$ cat src/rtl/uart_cmd_dispatcher.sv
`default_nettype none
// ============================================================================
//  Module      : uart_cmd_dispatcher
//  Description : Assembles an ASCII line from the UART RX stream, matches a
//                command name, decodes hex parameters, dispatches to executors
//                and streams an "OK HH" / "ER EE" status line to the UART TX.
//  Revision    : 1.0 - initial release
// ============================================================================
module uart_cmd_dispatcher #(
    parameter int NAME_LEN        = 10,
    parameter int NUM_CMDS        = 5,
    parameter logic [NUM_CMDS*NAME_LEN*8-1:0] CMD_TABLE =
        {"pb_i_write", "pb_i__read", "pb_adc4_16", "pb_adc4_08", "test______"},
    parameter int MAX_PARAM_BYTES = 5,
    parameter int TIMEOUT_CYCLES  = 27000000,
    localparam int ID_W           = $clog2(NUM_CMDS),
    localparam int CNT_W          = $clog2(MAX_PARAM_BYTES + 1)
) (
    input  logic                         clock,
    input  logic                         reset,
    input  logic                         rx_valid,
    input  logic [7:0]                   rx_data,
    output logic                         rx_ready,
    output logic                         cmd_valid,
    input  logic                         cmd_ready,
    output logic [ID_W-1:0]              cmd_id,
    output logic [8*MAX_PARAM_BYTES-1:0] cmd_params,
    output logic [CNT_W-1:0]             cmd_param_count,
    input  logic                         exec_done,
    input  logic [7:0]                   exec_status,
    output logic                         tx_valid,
    output logic [7:0]                   tx_data,
    input  logic                         tx_ready,
    output logic                         busy
);

    localparam int LINE_MAX = NAME_LEN + 1 + 2*MAX_PARAM_BYTES;
    localparam int LEN_W    = $clog2(LINE_MAX + 1);
    localparam int DIG_W    = $clog2(2*MAX_PARAM_BYTES + 1);
    localparam int TMR_W    = (TIMEOUT_CYCLES > 1) ? $clog2(TIMEOUT_CYCLES) : 1;

    localparam logic [2:0] c_RECV      = 3'd0;
    localparam logic [2:0] c_DRAIN     = 3'd1;
    localparam logic [2:0] c_CHECK     = 3'd2;
    localparam logic [2:0] c_MATCH     = 3'd3;
    localparam logic [2:0] c_DECODE    = 3'd4;
    localparam logic [2:0] c_DISPATCH  = 3'd5;
    localparam logic [2:0] c_WAIT_DONE = 3'd6;
    localparam logic [2:0] c_RESP      = 3'd7;

    localparam logic [7:0]       c_CR        = 8'h0D;
    localparam logic [7:0]       c_LF        = 8'h0A;
    localparam logic [LEN_W-1:0] c_LINE_MAX  = LEN_W'(LINE_MAX);
    localparam logic [LEN_W-1:0] c_NAME_P1   = LEN_W'(NAME_LEN + 1);
    localparam logic [ID_W-1:0]  c_LAST_ID   = ID_W'(NUM_CMDS - 1);
    localparam logic [TMR_W-1:0] c_TMO_LAST  = TMR_W'(TIMEOUT_CYCLES - 1);

    logic [2:0]                   r_state;
    logic                         r_rx_en;
    logic [7:0]                   r_buf [LINE_MAX];
    logic [LEN_W-1:0]             r_len;
    logic [LEN_W-1:0]             r_pos;
    logic [ID_W-1:0]              r_k;
    logic [DIG_W-1:0]             r_ndig;
    logic                         r_bad;
    logic                         r_ok;
    logic [7:0]                   r_code;
    logic [2:0]                   r_tidx;
    logic [TMR_W-1:0]             r_timer;
    logic [ID_W-1:0]              r_cmd_id;
    logic [8*MAX_PARAM_BYTES-1:0] r_params;
    logic [CNT_W-1:0]             r_count;

    logic                         w_rx_hs;
    logic [NAME_LEN*8-1:0]        w_name;
    logic [NAME_LEN*8-1:0]        w_entry;
    logic [7:0]                   w_char;
    logic [3:0]                   w_nib;
    logic                         w_hex_ok;
    logic [7:0]                   w_tx_byte;

    function automatic logic [7:0] f_hex(input logic [3:0] n);
        return (n < 4'd10) ? (8'h30 + {4'h0, n}) : (8'h37 + {4'h0, n});
    endfunction

    // rx_ready is held off for the first clock after reset releases
    assign rx_ready        = r_rx_en && ((r_state == c_RECV) || (r_state == c_DRAIN));
    assign w_rx_hs         = rx_valid && rx_ready;
    assign cmd_valid       = (r_state == c_DISPATCH);
    assign tx_valid        = (r_state == c_RESP);
    assign busy            = (r_state != c_RECV);
    assign cmd_id          = r_cmd_id;
    assign cmd_params      = r_params;
    assign cmd_param_count = r_count;
    assign tx_data         = (r_state == c_RESP) ? w_tx_byte : 8'h00;

    always_comb begin
        w_name  = '0;
        w_entry = '0;
        for (int j = 0; j < NAME_LEN; j++) begin
            w_name[(NAME_LEN-1-j)*8 +: 8] = r_buf[j];
        end
        for (int k = 0; k < NUM_CMDS; k++) begin
            if (r_k == ID_W'(k)) begin
                w_entry = CMD_TABLE[(NUM_CMDS-1-k)*NAME_LEN*8 +: NAME_LEN*8];
            end
        end
    end

    always_comb begin
        w_char   = r_buf[r_pos];
        w_nib    = 4'h0;
        w_hex_ok = 1'b1;
        if (w_char >= "0" && w_char <= "9") begin
            w_nib = w_char[3:0];
        end else if ((w_char >= "a" && w_char <= "f") || (w_char >= "A" && w_char <= "F")) begin
            w_nib = w_char[3:0] + 4'd9;
        end else begin
            w_hex_ok = 1'b0;
        end
    end

    always_comb begin
        w_tx_byte = 8'h00;
        case (r_tidx)
            3'd0:    w_tx_byte = r_ok ? "O" : "E";
            3'd1:    w_tx_byte = r_ok ? "K" : "R";
            3'd2:    w_tx_byte = " ";
            3'd3:    w_tx_byte = f_hex(r_code[7:4]);
            3'd4:    w_tx_byte = f_hex(r_code[3:0]);
            3'd5:    w_tx_byte = c_CR;
            3'd6:    w_tx_byte = c_LF;
            default: w_tx_byte = 8'h00;
        endcase
    end

    always_ff @(posedge clock) begin
        if (r_state == c_RECV && w_rx_hs && rx_data != c_CR && rx_data != c_LF
            && r_len != c_LINE_MAX) begin
            r_buf[r_len] <= rx_data;
        end
    end

    always_ff @(posedge clock or posedge reset) begin
        if (reset) begin
            r_state  <= c_RECV;
            r_rx_en  <= 1'b0;
            r_len    <= '0;
            r_pos    <= '0;
            r_k      <= '0;
            r_ndig   <= '0;
            r_bad    <= 1'b0;
            r_ok     <= 1'b0;
            r_code   <= 8'h00;
            r_tidx   <= 3'd0;
            r_timer  <= '0;
            r_cmd_id <= '0;
            r_params <= '0;
            r_count  <= '0;
        end else begin
            r_rx_en <= 1'b1;
            case (r_state)
                c_RECV: begin
                    if (w_rx_hs) begin
                        if (rx_data == c_LF) begin
                            if (r_len != '0) r_state <= c_CHECK;
                        end else if (rx_data != c_CR) begin
                            if (r_len == c_LINE_MAX) begin
                                r_state <= c_DRAIN;
                                r_ok    <= 1'b0;
                                r_code  <= 8'h03;
                            end else begin
                                r_len <= r_len + 1'b1;
                            end
                        end
                    end
                end
                c_DRAIN: begin
                    if (w_rx_hs && rx_data == c_LF) r_state <= c_RESP;
                end
                c_CHECK: begin
                    if (r_len < c_NAME_P1 || r_buf[NAME_LEN] != ",") begin
                        r_state <= c_RESP;
                        r_ok    <= 1'b0;
                        r_code  <= 8'h04;
                    end else begin
                        r_state <= c_MATCH;
                        r_k     <= '0;
                    end
                end
                c_MATCH: begin
                    if (w_name == w_entry) begin
                        r_cmd_id <= r_k;
                        r_state  <= c_DECODE;
                        r_pos    <= c_NAME_P1;
                        r_ndig   <= '0;
                        r_bad    <= 1'b0;
                    end else if (r_k == c_LAST_ID) begin
                        r_state <= c_RESP;
                        r_ok    <= 1'b0;
                        r_code  <= 8'h01;
                    end else begin
                        r_k <= r_k + 1'b1;
                    end
                end
                c_DECODE: begin
                    if (r_pos == r_len) begin
                        if (r_bad) begin
                            r_state <= c_RESP;
                            r_ok    <= 1'b0;
                            r_code  <= 8'h02;
                        end else if (r_ndig[0]) begin
                            r_state <= c_RESP;
                            r_ok    <= 1'b0;
                            r_code  <= 8'h05;
                        end else begin
                            r_count <= CNT_W'(r_ndig[DIG_W-1:1]);
                            r_state <= c_DISPATCH;
                        end
                    end else begin
                        r_pos <= r_pos + 1'b1;
                        if (!w_hex_ok) begin
                            r_bad <= 1'b1;
                        end else if (!r_bad) begin
                            // byte index is ndig/2; even digit is the high nibble
                            if (!r_ndig[0]) r_params[{r_ndig[DIG_W-1:1], 3'b100} +: 4] <= w_nib;
                            else            r_params[{r_ndig[DIG_W-1:1], 3'b000} +: 4] <= w_nib;
                            r_ndig <= r_ndig + 1'b1;
                        end
                    end
                end
                c_DISPATCH: begin
                    if (cmd_ready) begin
                        if (exec_done) begin
                            r_state <= c_RESP;
                            r_ok    <= 1'b1;
                            r_code  <= exec_status;
                        end else begin
                            r_state <= c_WAIT_DONE;
                            r_timer <= '0;
                        end
                    end
                end
                c_WAIT_DONE: begin
                    if (exec_done) begin
                        r_state <= c_RESP;
                        r_ok    <= 1'b1;
                        r_code  <= exec_status;
                    end else if (r_timer == c_TMO_LAST) begin
                        r_state <= c_RESP;
                        r_ok    <= 1'b0;
                        r_code  <= 8'h06;
                    end else begin
                        r_timer <= r_timer + 1'b1;
                    end
                end
                c_RESP: begin
                    if (tx_ready) begin
                        if (r_tidx == 3'd6) begin
                            r_state  <= c_RECV;
                            r_tidx   <= 3'd0;
                            r_len    <= '0;
                            r_params <= '0;
                        end else begin
                            r_tidx <= r_tidx + 1'b1;
                        end
                    end
                end
                default: r_state <= c_RECV;
            endcase
        end
    end

endmodule
`default_nettype wire

$ cat config.mk
export PLATFORM = asap7
export DESIGN_NAME = uart_cmd_dispatcher
export DESIGN_NICKNAME = d
export VERILOG_FILES = /design/src/rtl/uart_cmd_dispatcher.sv
export SDC_FILE = /design/constraint.sdc
export NUM_CORES = 1
export LEC_CHECK = 0
export BUFFER_PORTS_ARGS = -buffer_cell BUFx2_ASAP7_75t_R
export CAP_MARGIN = 15
export CORE_ASPECT_RATIO = 1.2
export CORE_MARGIN = 1
export CORE_UTILIZATION = 33
export CORNER = WC
export CTS_BUF_LIST = BUFx4_ASAP7_75t_R BUFx8_ASAP7_75t_R
export DETAILED_ROUTE_END_ITERATION = 16
export MAX_ROUTING_LAYER = M5
export PLACE_DENSITY = 0.62
export SYNTH_ARGS = -nofsm -noshare
export SYNTH_HDL_FRONTEND = slang
export SYNTH_SLANG_ARGS = --single-unit
$ cat constraint.sdc
# times in ps, capacitances in fF
create_clock -name clock -period 1722 [get_ports clock]
set_clock_uncertainty 10 [all_clocks]
set_input_delay 344.4 -clock clock [delete_from_list [all_inputs] [get_ports clock]]
set_output_delay 344.4 -clock clock [all_outputs]
set_load 2 [all_outputs]
# Word-level counts from Yosys, hierarchy flattened
# Memories as Yosys holds them, arrays and structs flattened.
# Index checks and enable logic that the tools add are counted.
[classes]
muxes = 104
order_cmp = 9
n_eq_ne = 56
n_shift = 4
bitwise_logic = 2
n_mul = 0
div = 0
addsub = 13
n_reduce_logical = 36
[ops]
columns = ["operator", "n"]
rows = [
  ["two-way mux 80 bit", 4],
  ["two-way mux 40 bit", 6],
  ["two-way mux 8 bit", 15],
  ["two-way mux 25 bit", 4],
  ["bitwise mux 40 bit", 2],
  ["== test 80 bit", 1],
  ["one-hot mux 40 bit (2 select lines)", 1],
  ["variable shift 4 x 8 -> 40 bit (first input constant)", 2],
  ["indexed part select 4 x 8 -> 40 bit", 2],
  ["two-way mux 79 bit", 1],
  ["two-way mux 3 bit", 19],
  ["one-hot mux 25 bit (2 select lines)", 1],
  ["one-hot mux 7 bit (7 select lines)", 1],
  ["one-hot mux 8 bit (6 select lines)", 1],
  ["two-way mux 5 bit", 9],
  ["!= test 2 bit (second input constant)", 17],
  ["adder 6 x 4 -> 7 bit (first input constant)", 4],
  ["two-way mux 4 bit", 7],
  ["adder 25 x 1 -> 25 bit (second input constant)", 1],
  ["== test 25 bit (second input constant)", 1],
  ["== test 3 bit (second input constant)", 8],
  ["one-hot mux 3 bit (8 select lines)", 1],
  ["two-way mux 1 bit", 22],
  ["one-hot mux 5 bit (2 select lines)", 2],
  ["other kinds (44)", 92],
]
[totals]
ram_bits = 168
output_inout_bits = 58
mem_count = 1
latchBits = 0
input_bits = 22
register_bits = 105
romBits = 0
[memory_table]
columns = ["name", "depth", "word_bits", "read_ports", "rd_clocked_by_memory_dff", "write_ports", "line_no", "text"]
rows = [
  ["r_buf", 21, 8, 12, 0, 1, "60", "logic [7:0] r_buf [LINE_MAX];"],
]

# Longest topological paths before layout
# Gate-level depths: netlist of run 1.
# An unclocked memory read counts as a cell.
[depth]
depth_word = 13
depth_mapped = 14
ltp_nobuf = 11

# Least setup slack after synthesis of run 1
# No wires, ideal clock.
[synth_path]
path_type = "input port to flip-flop"
start = "input rx_data[1]"
end = "memory r_buf[30][5]"
setup_slack_ps = 794.8
n_path_buf = 3
path_stages = 12
setup_time_ps = 28.3
arrival_ps = 888.9
path_cell_list = "BUFx3 -> INVx1 -> OR4x1 -> AND3x1 -> OA211x2 -> NAND2x1 -> OR3x1 -> OR4x1 -> BUFx2 -> BUFx3 -> NAND2x1 -> OA21x2"
[synth_between]
elab_chain_cells = 6
word_cells_on_any_way = 7
classes_between = "2 x eq/ne; 2 x mux; 3 x reduce/logical"
[synth_rtl]
columns = ["item", "line_no", "text"]
rows = [
  ["start, declared", "22", "input logic [7:0] rx_data,"],
  ["!= test 8 x 4 -> 1 bit", "138", "if (r_state == c_RECV && w_rx_hs && rx_data != c_CR && rx_data != c_LF"],
  ["logical AND 1 bit", "138", ""],
  ["logical AND 1 bit *", "138", ""],
  ["logical AND 1 bit *", "139", "&& r_len != c_LINE_MAX) begin"],
  ["two-way mux 1 bit *", "138", ""],
  ["two-way mux 1 bit (implied by the code) *", "140", "r_buf[r_len] <= rx_data;"],
  ["end, declared", "60", ""],
]
# Every way passes the cells marked *; elsewhere a longest branch is shown, timed or not.

# Worst setup path in the final report of run 1
[layout_path]
start = "register r_pos[0]"
end = "register r_params[1], in the netlist cmd_params[1]"
[layout_between]
elab_chain_cells = 13
word_cells_on_any_way = 29
classes_between = "1 x add/sub; 6 x order compare; 3 x eq/ne; 2 x shift; 11 x mux; 5 x reduce/logical; 1 x memory"
[layout_rtl]
columns = ["item", "line_no", "text"]
rows = [
  ["start, declared", "62", "logic [LEN_W-1:0] r_pos;"],
  ["start signal, assigned", "195", "r_pos <= c_NAME_P1;"],
  ["start signal, assigned", "221", "r_pos <= r_pos + 1'b1;"],
  ["memory (21 x 8 bit)", "--", ""],
  ["greater-or-equal comparator 8 x 7 -> 1 bit / <= comparator 8 x 7 -> 1 bit (equally long branches)", "116", "end else if ((w_char >= \"a\" && w_char <= \"f\") || (w_char >= \"A\" && w_char <= \"F\")) begin"],
  ["logical AND 1 bit", "116", ""],
  ["logical OR 1 bit", "116", ""],
  ["two-way mux 4 bit", "116", ""],
  ["two-way mux 4 bit", "114", "if (w_char >= \"0\" && w_char <= \"9\") begin"],
  ["indexed part select 4 x 8 -> 40 bit, on equally long branches", "226, 227", ""],
  ["bitwise mux 40 bit, on equally long branches", "226, 227", ""],
  ["two-way mux 40 bit", "226", "if (!r_ndig[0]) r_params[{r_ndig[DIG_W-1:1], 3'b100} +: 4] <= w_nib;"],
  ["two-way mux 40 bit", "224", "end else if (!r_bad) begin"],
  ["two-way mux 40 bit", "222", "if (!w_hex_ok) begin"],
  ["two-way mux 40 bit", "207", "if (r_pos == r_len) begin"],
  ["one-hot mux 40 bit (2 select lines)", "162", "case (r_state)"],
  ["end signal, assigned by index", "226", ""],
  ["end signal, assigned by index", "227", "else r_params[{r_ndig[DIG_W-1:1], 3'b000} +: 4] <= w_nib;"],
  ["end, declared", "71", "logic [8*MAX_PARAM_BYTES-1:0] r_params;"],
]
# Several ways; a longest one is shown, not always the timed one. The select of a mux whose other input is x is not followed.
# A chain may end at the register's enable or synchronous reset.

==> impl_metrics.toml, run 1 <==
[status]
status = "completed"

[sta]
rsz0062_at_grt = "false"
fin_crit_sh = 0.616
finalHoldViolations = 0
finalSetupViolations = 0
max-slew-margin-rel = 0.135
setup_tns_ps = 0
fmax_mhz = 942
fin_ws_ps = 660
worst_pin_slew_ps = 277
hold_ws_ps = 72.5
min_period_ps = 1062
slew_violations = 0

[critical_path]
r2r-start = "r_pos[0]"
crit_required_ps = 1807
r2r_cells = 13
path_buf_inv = 4
path_cells = "BUFx5 -> INVx3 -> BUFx2 -> OA211x2 -> AO211x2 -> AO221x1 -> OA31x2 -> AND4x2 -> AOI22x1 -> AOI21x1 -> BUFx2 -> AND3x1 -> AO22x2"
critPathLaunchType = "flop"
crit_fanout = 64
max_stage_delay_ps = 145
crit_top_cell = "BUFx2"
crit_path_end_kind = "flop"
crit_slowest_cell = "BUFx2"
cp_top_family = "buffers and inverters"
worstPathArrival_ps = 1146
cp-startpoint = "r_pos[0]"
worstSetupPathDepth = 13
path_class = "reg -> reg"

[global_route]
grt_overflow_total = 0
grt_use_total = 0.110
grt_pass1_vias = 17800
grt_max_degree = 70
grt_pass1_wl_um = 10400

[place]
place_ws_ps = 631
place_congestion = 0.658
hpwl_um = 4960
dp.cells = 2486
portBuffers = 78

[cells_and_area]
fin_cells = 2563
most-common-layout-cells = "NAND2x1, OA21x2, DFFHQNx1"
fin_nets = 2257
drive_gt1_frac = 0.322
final_common_cell = "NAND2x1"
antennaDiodeCount = 0
area.growth.synth_to_final_pct = 6.90

[route]
drt_drc_violations_left = 0
wl_um = 7060
wire_per_inst_um = 2.75
first_pass_iters = 5
drtAntennaViolNets = 0
via_count = 20100
drt-vias-per-instance = 7.86
initialDrtViolationCount = 404

[cts]
cts_setup_buffers = 0
cts_buffers = 43
clk_latency_ps = 125
clkTransAtPathRegs_ps = 23
cts_tree = "done"
cts_hold_buf = 0
htreeDepth = 2
cts_resized = 0
clockBufferDepth = 3
cts.sinks = 353
cts_root_buf = "BUFx8"

[synth]
ys_seq_elements = 353
seq_area_frac_synth = 0.398
synth_compound_area_frac = 0.278
synth.distinct_cells = 52
synth_fa_ha_area_frac = 0
yosysWarnings = 2
synthFlopType = "DFFHQNx1"
synthSimpleGateAreaFrac = 0.231
synth_comb_area_leader = "compound AO/OA/AOI/OAI gates"
synthArstFlopShare = 0.297
synth_xor_area_frac = 0.0165
syn_inst = 2145
syn_area_per_cell_um2 = 0.131
netlist_area_um2 = 282

[worst_hold_path]
whs_path_depth = 1
hold_path.class = "reg -> reg"
min-delay-start = "r_buf[11][7]"

[floorplan]
core_area_um2 = 848
fp.dieW_um = 28.7
ios = 80
die_y_um = 34.0
rows = 118
die_area_um2 = 975
start_util = 0.332

[power_and_ir_drop]
p_leak_nw = 3550
vdd_drop_max_v = 0.00118
power_per_cell_area_nw_per_um2 = 2960
p_total_mw = 0.893

[flow_run]
maxCapViolCount = 0
## synth_stat cells (all sizes together) (2+ instances only)
master / number / area share
OA221: 7 / 0.0058
OR4: 23 / 0.0083
BUF: 166 / 0.049
AO31: 4 / 0.0033
OAI22: 11 / 0.0057
NOR2: 64 / 0.020
OA31: 4 / 0.0031
OR2: 46 / 0.014
AND4: 32 / 0.012
AO32: 7 / 0.0029
NOR3: 4 / 0.0023
OA22: 2 / 0.0010
AOI211: 15 / 0.0093
OA21: 270 / 0.098
NAND3: 5 / 0.0028
AO21: 173 / 0.054
DFFHQN: 248 / 0.26
AND5: 9 / 0.0043
INV: 177 / 0.028
XNOR2: 10 / 0.0057
NAND2: 310 / 0.096
DFFASRHQN: 105 / 0.14
OA211: 69 / 0.029
AO221: 21 / 0.011
AO22: 15 / 0.0074
AND3: 87 / 0.027
AOI22: 5 / 0.0026
XOR2: 19 / 0.011
AOI221: 9 / 0.0065
OR3: 43 / 0.013
OR5: 9 / 0.0037
AND2: 86 / 0.027
OAI21: 47 / 0.019
AO211: 4 / 0.0033
AO33: 3 / 0.0016
AOI21: 32 / 0.013
## through the flow
stage	area, µm²	util
after floorplan	286	-
after detailed placement	289	0.341
after global routing	301	0.355
final	301	0.355
after global placement	289	0.341
after CTS	301	0.355
## layer usage
layer	up-vias	GRT usage	wire, µm
M4	114	0.0194	673
M2	11400	0.196	2670
M5	0	0.0135	144
M6	0	-	0
M1	7428	-	-
M3	1172	0.180	3570
M7	-	-	0
## sequential cells by signal (all words and copies together) (netlist names), 4 cells and up
name        cells
cmd_params     40
r_buf         248
r_code          8
r_len           5
r_ndig          4
r_pos           5
r_timer        25
## power breakdown
part           total (mW)  switching [mW]  internal, mW
Combinational       0.412           0.224         0.186
Sequential          0.310          0.0495         0.260
Clock               0.170          0.0692         0.101
Total               0.893           0.343         0.546
## final timing paths
kind / endpoint / slack, ps
max: cmd_params[1] / 660
min: r_buf[11][7] / 72
max reg2reg: cmd_params[1] / 660
min reg2reg: r_buf[11][7] / 72
max in group asynchronous: r_timer[20] / 1181
min in group asynchronous: cmd_params[22] / 274
## area by class of cell
cell class	count	area (µm²)
Clock inverter	5	0.379
Tie cell	107	4.68
Sequential cell	353	112
Timing Repair Buffer	106	7.90
Tap cell	296	8.63
Fill cell	3930	547
Clock buffer	72	11.6
Inverter	177	7.87
Multi-Input combinational cell	1447	148
## cell families (layout without fill, tap and decap cells)
family,count (synthesis),in the layout
buffers and inverters,343,360
other,2,107
AOI/OAI and AO/OA,700,700
DFF,353,353
xor gates and xnor gates,29,29
and+or+nand+nor,718,718
No activity file was read; power rests on OpenSTA's default activity.
==> inputs of run 2 (changes only) <==
--- a/config.mk
+++ b/config.mk
@@ -5,6 +5,7 @@
 export SDC_FILE = /design/constraint.sdc
 export NUM_CORES = 1
 export LEC_CHECK = 0
+export ABC_AREA = 1
 export BUFFER_PORTS_ARGS = -buffer_cell BUFx2_ASAP7_75t_R
 export CAP_MARGIN = 15
 export CORE_ASPECT_RATIO = 1.2
==> constraint.sdc (replaced) <==
# times in ps, capacitances in fF
create_clock -name clock -period 1042 [get_ports clock]
set_clock_uncertainty 10 [all_clocks]
set_input_delay 208.4 -clock clock [delete_from_list [all_inputs] [get_ports clock]]
set_output_delay 208.4 -clock clock [all_outputs]
set_load 2 [all_outputs]
==> impl_metrics.toml, run 2 <==
[cts]
cts_hold_buf = 0
cts_tree = "done"
cts_setup_buffers = 0
cts_buffers = 45
clockBufferDepth = 3
clk_latency_ps = 126
cts.sinks = 353
cts_resized = 0
clkTransAtPathRegs_ps = 23
cts_root_buf = "BUFx8"
htreeDepth = 2

[floorplan]
die_area_um2 = 1120
core_area_um2 = 983
rows = 127
fp.dieW_um = 30.7
ios = 80
die_y_um = 36.5
start_util = 0.332

[global_route]
grt_overflow_total = 0
grt_pass1_vias = 20000
grt_pass1_wl_um = 11600
grt_use_total = 0.107
grt_max_degree = 71

[cells_and_area]
post-route-util = 0.356
antennaDiodeCount = 0
final_area_um2 = 350
drive_gt1_frac = 0.126
n_fill_cell = 4858
regMostFlops = "r_buf"
final_common_cell = "OAI21x1"
most-common-layout-cells = "OAI21x1, NAND2x1, INVx1"
fin_nets = 2820
largest_reg_flops = 248
area.growth.synth_to_final_pct = 7.01

[critical_path]
crit_path_end_kind = "flop"
worstPathArrival_ps = 1049
crit_required_ps = 1125
path_class = "reg -> reg"
crit_fanout = 70
r2r_cells = 15
critPathLaunchType = "flop"

[route]
wire_per_inst_um = 2.45
via_count = 22900
drt_drc_violations_left = 0
first_pass_iters = 4
drtAntennaViolNets = 0
route.m4.wl_um = 553
wl_um = 7730
m3_length_um = 3890
initialDrtViolationCount = 401
wl_m2_um = 3160
drt-vias-per-instance = 7.27

[synth]
syn_area_per_cell_um2 = 0.123
seq_area_frac_synth = 0.343
ys_seq_elements = 353
yosysTopAreaCell = "DFFHQNx1"
synth.top_cell.area_share = 0.221
yosysMostFrequentCell = "OAI21x1"
synth.distinct_cells = 45
synthArstFlopShare = 0.297
yosysWarnings = 2
netlist_area_um2 = 327
syn_inst = 2666
synthFlopType = "DFFHQNx1"
synthTopCellsByCount = "OAI21x1, NAND2x1, INVx1"
synth_area_leaders = "DFFHQNx1, OAI21x1, DFFASRHQNx1"

[sta]
fin_crit_sh = 0.927
hold_ws_ps = 71.2
setup_tns_ps = 0
max-slew-margin-rel = 0.0148
finalHoldViolations = 0
fmax_mhz = 1040
rsz0062_at_grt = "false"
worst_pin_slew_ps = 315
finalSetupViolations = 0
min_period_ps = 966
slew_violations = 0
fin_ws_ps = 76.2

[place]
portBuffers = 78
place_ws_ps = 82.9
placement.cell_area_um2 = 338
hpwl_um = 5340
place_congestion = 0.633

[power_and_ir_drop]
vdd_drop_max_v = 0.00282
p_leak_nw = 3960
power_per_cell_area_nw_per_um2 = 5040

[worst_hold_path]
whs_path_depth = 1
hold_path.class = "reg -> reg"

[flow_run]
maxCapViolCount = 0

[status]
status = "completed"
==> run 2: cell count changes after synthesis, sizes merged, moves of 18 or more <==
cell and delta:
OA211 -63, OAI21 +480, OR3 -19, OR2 -43
AND3 -21, AO221 -20, OA21 -237, NOR2 +194
AND2 -35, INV +190, NAND2 +81, AOI21 +124
NAND3 +18
==> run 2: cell type report <==
type	count	area [µm²]	share of cell area
Multi-Input combinational cell	1789	184	0.527
Tie cell	107	4.68	0.0134
Tap cell	318	9.27	0.0265
Clock inverter	6	0.394	0.00113
Inverter	367	16.5	0.0472
Timing Repair Buffer	135	11.3	0.0322
Clock buffer	73	11.3	0.0323
Sequential cell	353	112	0.321
==> run 2: per-stage QoR <==
stage	total power [mW]	cells
after detailed placement	1.49	3069
after floorplan	1.40	2771
after global routing	1.83	3148
final	1.76	3148
after global placement	1.49	3069
after CTS	1.77	3148
==> run 2: cell families after synthesis <==
group           count (synthesis)  share of synthesized area
buf+inv                       522                     0.0931
other cells                     2                   0.000268
compound gates                898                      0.307
xor+xnor                       13                    0.00638
flops                         353                      0.343
simple gates                  878                      0.250
==> run 2: metal layers <==
layer | part of all wire | GRT usage
M2 | 0.41 | 0.203
M3 | 0.50 | 0.171
M4 | 0.072 | 0.0140
M5 | 0.015 | 0.0110
M6 | 0 | -
M7 | 0 | -
==> run 2: power by group <==
part | switching [mW] | leakage (nW) | internal (mW) | total (mW)
Clock | 0.117 | 213 | 0.162 | 0.279
Sequential | 0.0812 | 915 | 0.474 | 0.556
Combinational | 0.603 | 2830 | 0.322 | 0.929
==> run 2: path summary, 6_finish.rpt <==
path / from / endpoint / slack (ps)
worst max-delay path: r_pos[0] / cmd_params[0] / 76
min in group asynchronous: reset / cmd_params[36] / 108
max in group asynchronous: reset / r_timer[7] / 733
worst min register to register: r_code[7] / r_code[7] / 71
worst max register to register: r_pos[0] / cmd_params[0] / 76
worst min-delay path: r_code[7] / r_code[7] / 71
==> run 2: critical path, stage by stage, from the launching register on <==
cell and delay, ps:
DFFASRHQNx1 142, BUFx6f 92, NOR2x1 70, OAI21x1 34, AOI21x1 36, OAI21x1 30, AOI21x1 20, NOR2x1 42
NOR2x1 30, NAND2x1 31, NOR2x1 37, AOI21x1 60, AOI21x1 75, NAND2x2 82, OAI21x1 30, NAND2x1 23
==> inputs of run 3 (changes only) <==
--- a/config.mk
+++ b/config.mk
@@ -8,7 +8,7 @@
 export ABC_AREA = 1
 export BUFFER_PORTS_ARGS = -buffer_cell BUFx2_ASAP7_75t_R
 export CAP_MARGIN = 15
-export CORE_ASPECT_RATIO = 1.2
+export CORE_ASPECT_RATIO = 1.75
 export CORE_MARGIN = 1
 export CORE_UTILIZATION = 33
 export CORNER = WC
==> impl_metrics.toml, run 3 (synthesized netlist as in run 2, its figures left out) <==
[global_route]
grt_overflow_total = 0
grt_pass1_wl_um = 12300
grt_pass1_vias = 20900
grt_use_total = 0.113
grt_max_degree = 63

[route]
wire_per_inst_um = 2.62
drt-vias-per-instance = 7.23
wl_um = 8230
first_pass_iters = 4
initialDrtViolationCount = 342
via_count = 22700
drtAntennaViolNets = 0
drt_drc_violations_left = 0

[floorplan]
die_y_um = 43.6
die_area_um2 = 1130
core_area_um2 = 982
ios = 80
start_util = 0.333
fp.dieW_um = 25.8
rows = 153

[power_and_ir_drop]
vdd_drop_max_v = 0.00170
p_int_mw = 0.939
p_leak_nw = 3920
swShare = 0.463
power_per_cell_area_nw_per_um2 = 5040
power.switching_mw = 0.812
p_total_mw = 1.75
clkPwrFrac = 0.149
pwr-share-seq = 0.319
combPwrFrac = 0.532

[sta]
rsz0062_at_grt = "false"
fin_crit_sh = 0.940
max-slew-margin-rel = 0.191
fmax_mhz = 1020
min_period_ps = 979
finalSetupViolations = 0
hold_ws_ps = 71.9
worst_pin_slew_ps = 259
finalHoldViolations = 0
slew_violations = 0
setup_tns_ps = 0

[critical_path]
path_cells = "BUFx6f -> NOR2x1 -> INVx1 -> AOI21x1 -> OAI21x1 -> AOI21x1 -> OAI21x1 -> NAND2x1 -> NAND2x1 -> NOR2x1 -> NAND2x1 -> OAI21x1 -> OAI21x1 -> NOR2x2 -> NAND3x1 -> NAND2x1"
crit_path_end_kind = "flop"
rrSetupSlack_ps = 63
path_buf_inv = 2
crit_required_ps = 1142
max_stage_delay_ps = 141
worstPathArrival_ps = 1079
path_class = "reg -> reg"
crit_slowest_cell = "DFFASRHQNx1"
critPathLaunchType = "flop"
crit_fanout = 62
cp_top_family = "simple AND/OR/NAND/NOR gates"

[cts]
cts_buffers = 42
htreeDepth = 2
cts_setup_buffers = 0
cts_resized = 0
cts_hold_buf = 0
clk_latency_ps = 127
clockBufferDepth = 3
clkTransAtPathRegs_ps = 24
cts.sinks = 353
cts_root_buf = "BUFx8"
cts_tree = "done"

[cells_and_area]
largest_reg_flops = 248
final-seq-area_um2 = 112
n_fill_cell = 4799
area.growth.synth_to_final_pct = 6.57
regMostFlops = "r_buf"
antennaDiodeCount = 0
multiInputGateArea_um2 = 184
fin_nets = 2821
drive_gt1_frac = 0.125
final_common_cell = "OAI21x1"
most-common-layout-cells = "OAI21x1, NAND2x1, INVx1"
fin_cells = 3137

[flow_run]
maxCapViolCount = 0

[place]
hpwl_um = 6100
place_congestion = 0.632
portBuffers = 78
dp.cells = 3061

[worst_hold_path]
hold_path.class = "reg -> reg"

[status]
status = "completed"
-- run 3: cell count changes in the layout (fill, tap and decap cells not counted), moves of 4 or more --
cell,change
BUFx6f,-6
BUFx4,-8
BUFx3,+6
BUFx8,-4
BUFx2,+6
INVx3,+4
-- run 3: power groups by stage --
stage / registers [mW] / logic [mW] / clock network [mW]
floorplan: 0.546 / 0.855 / 0
global placement: 0.570 / 0.929 / 0
detailed placement: 0.570 / 0.931 / 0
CTS: 0.559 / 0.934 / 0.265
global route: 0.566 / 0.979 / 0.275
finish: 0.559 / 0.933 / 0.262
-- run 3: worst paths after layout --
| check | end | start | cells past startpoint |
|---|---|---|---|
| setup reg to reg | cmd_params[6] | r_pos[0] | 16 |
| max in group asynchronous | r_timer[12] | reset | 3 |
| setup / recovery | cmd_params[6] | r_pos[0] | 16 |
| min in group asynchronous | cmd_params[5] | reset | 2 |
| hold / removal | r_code[7] | r_code[7] | 1 |
| hold reg to reg | r_code[7] | r_code[7] | 1 |
-- run 3: worst register-to-register path: cells and delay by family, from the launching register on --
family | cells | stage delay (ps)
flops | 1 | 141
simple gates | 8 | 407
compound gates | 6 | 282
buf+inv | 2 | 125
-- run 3: through the flow --
step / instance area (µm²) / util / setup WS [ps]
floorplan: 331 / - / 291
global placement: 338 / 0.344 / 86.5
detailed placement: 338 / 0.344 / 89.8
CTS: 348 / 0.355 / 88.7
global route: 348 / 0.355 / 45.6
finish: 348 / 0.355 / 62.9
-- run 3: layout make-up --
type                    count  share of cell area
multi-input cells        1789               0.529
flip-flops and latches    353               0.322
inverters                 367              0.0474
repair buffers            139              0.0319
clock buffers              61              0.0281
well taps                 306              0.0256
tie cells                 107              0.0134
clock inverters            15             0.00276
-- run 3: routing by layer --
layer,GRT usage,share of wire,wire [µm]
M7,-,0,0
M6,-,0,0
M5,0.0220,0.033,273
M4,0.0106,0.050,411
M3,0.213,0.58,4770
M2,0.170,0.34,2770
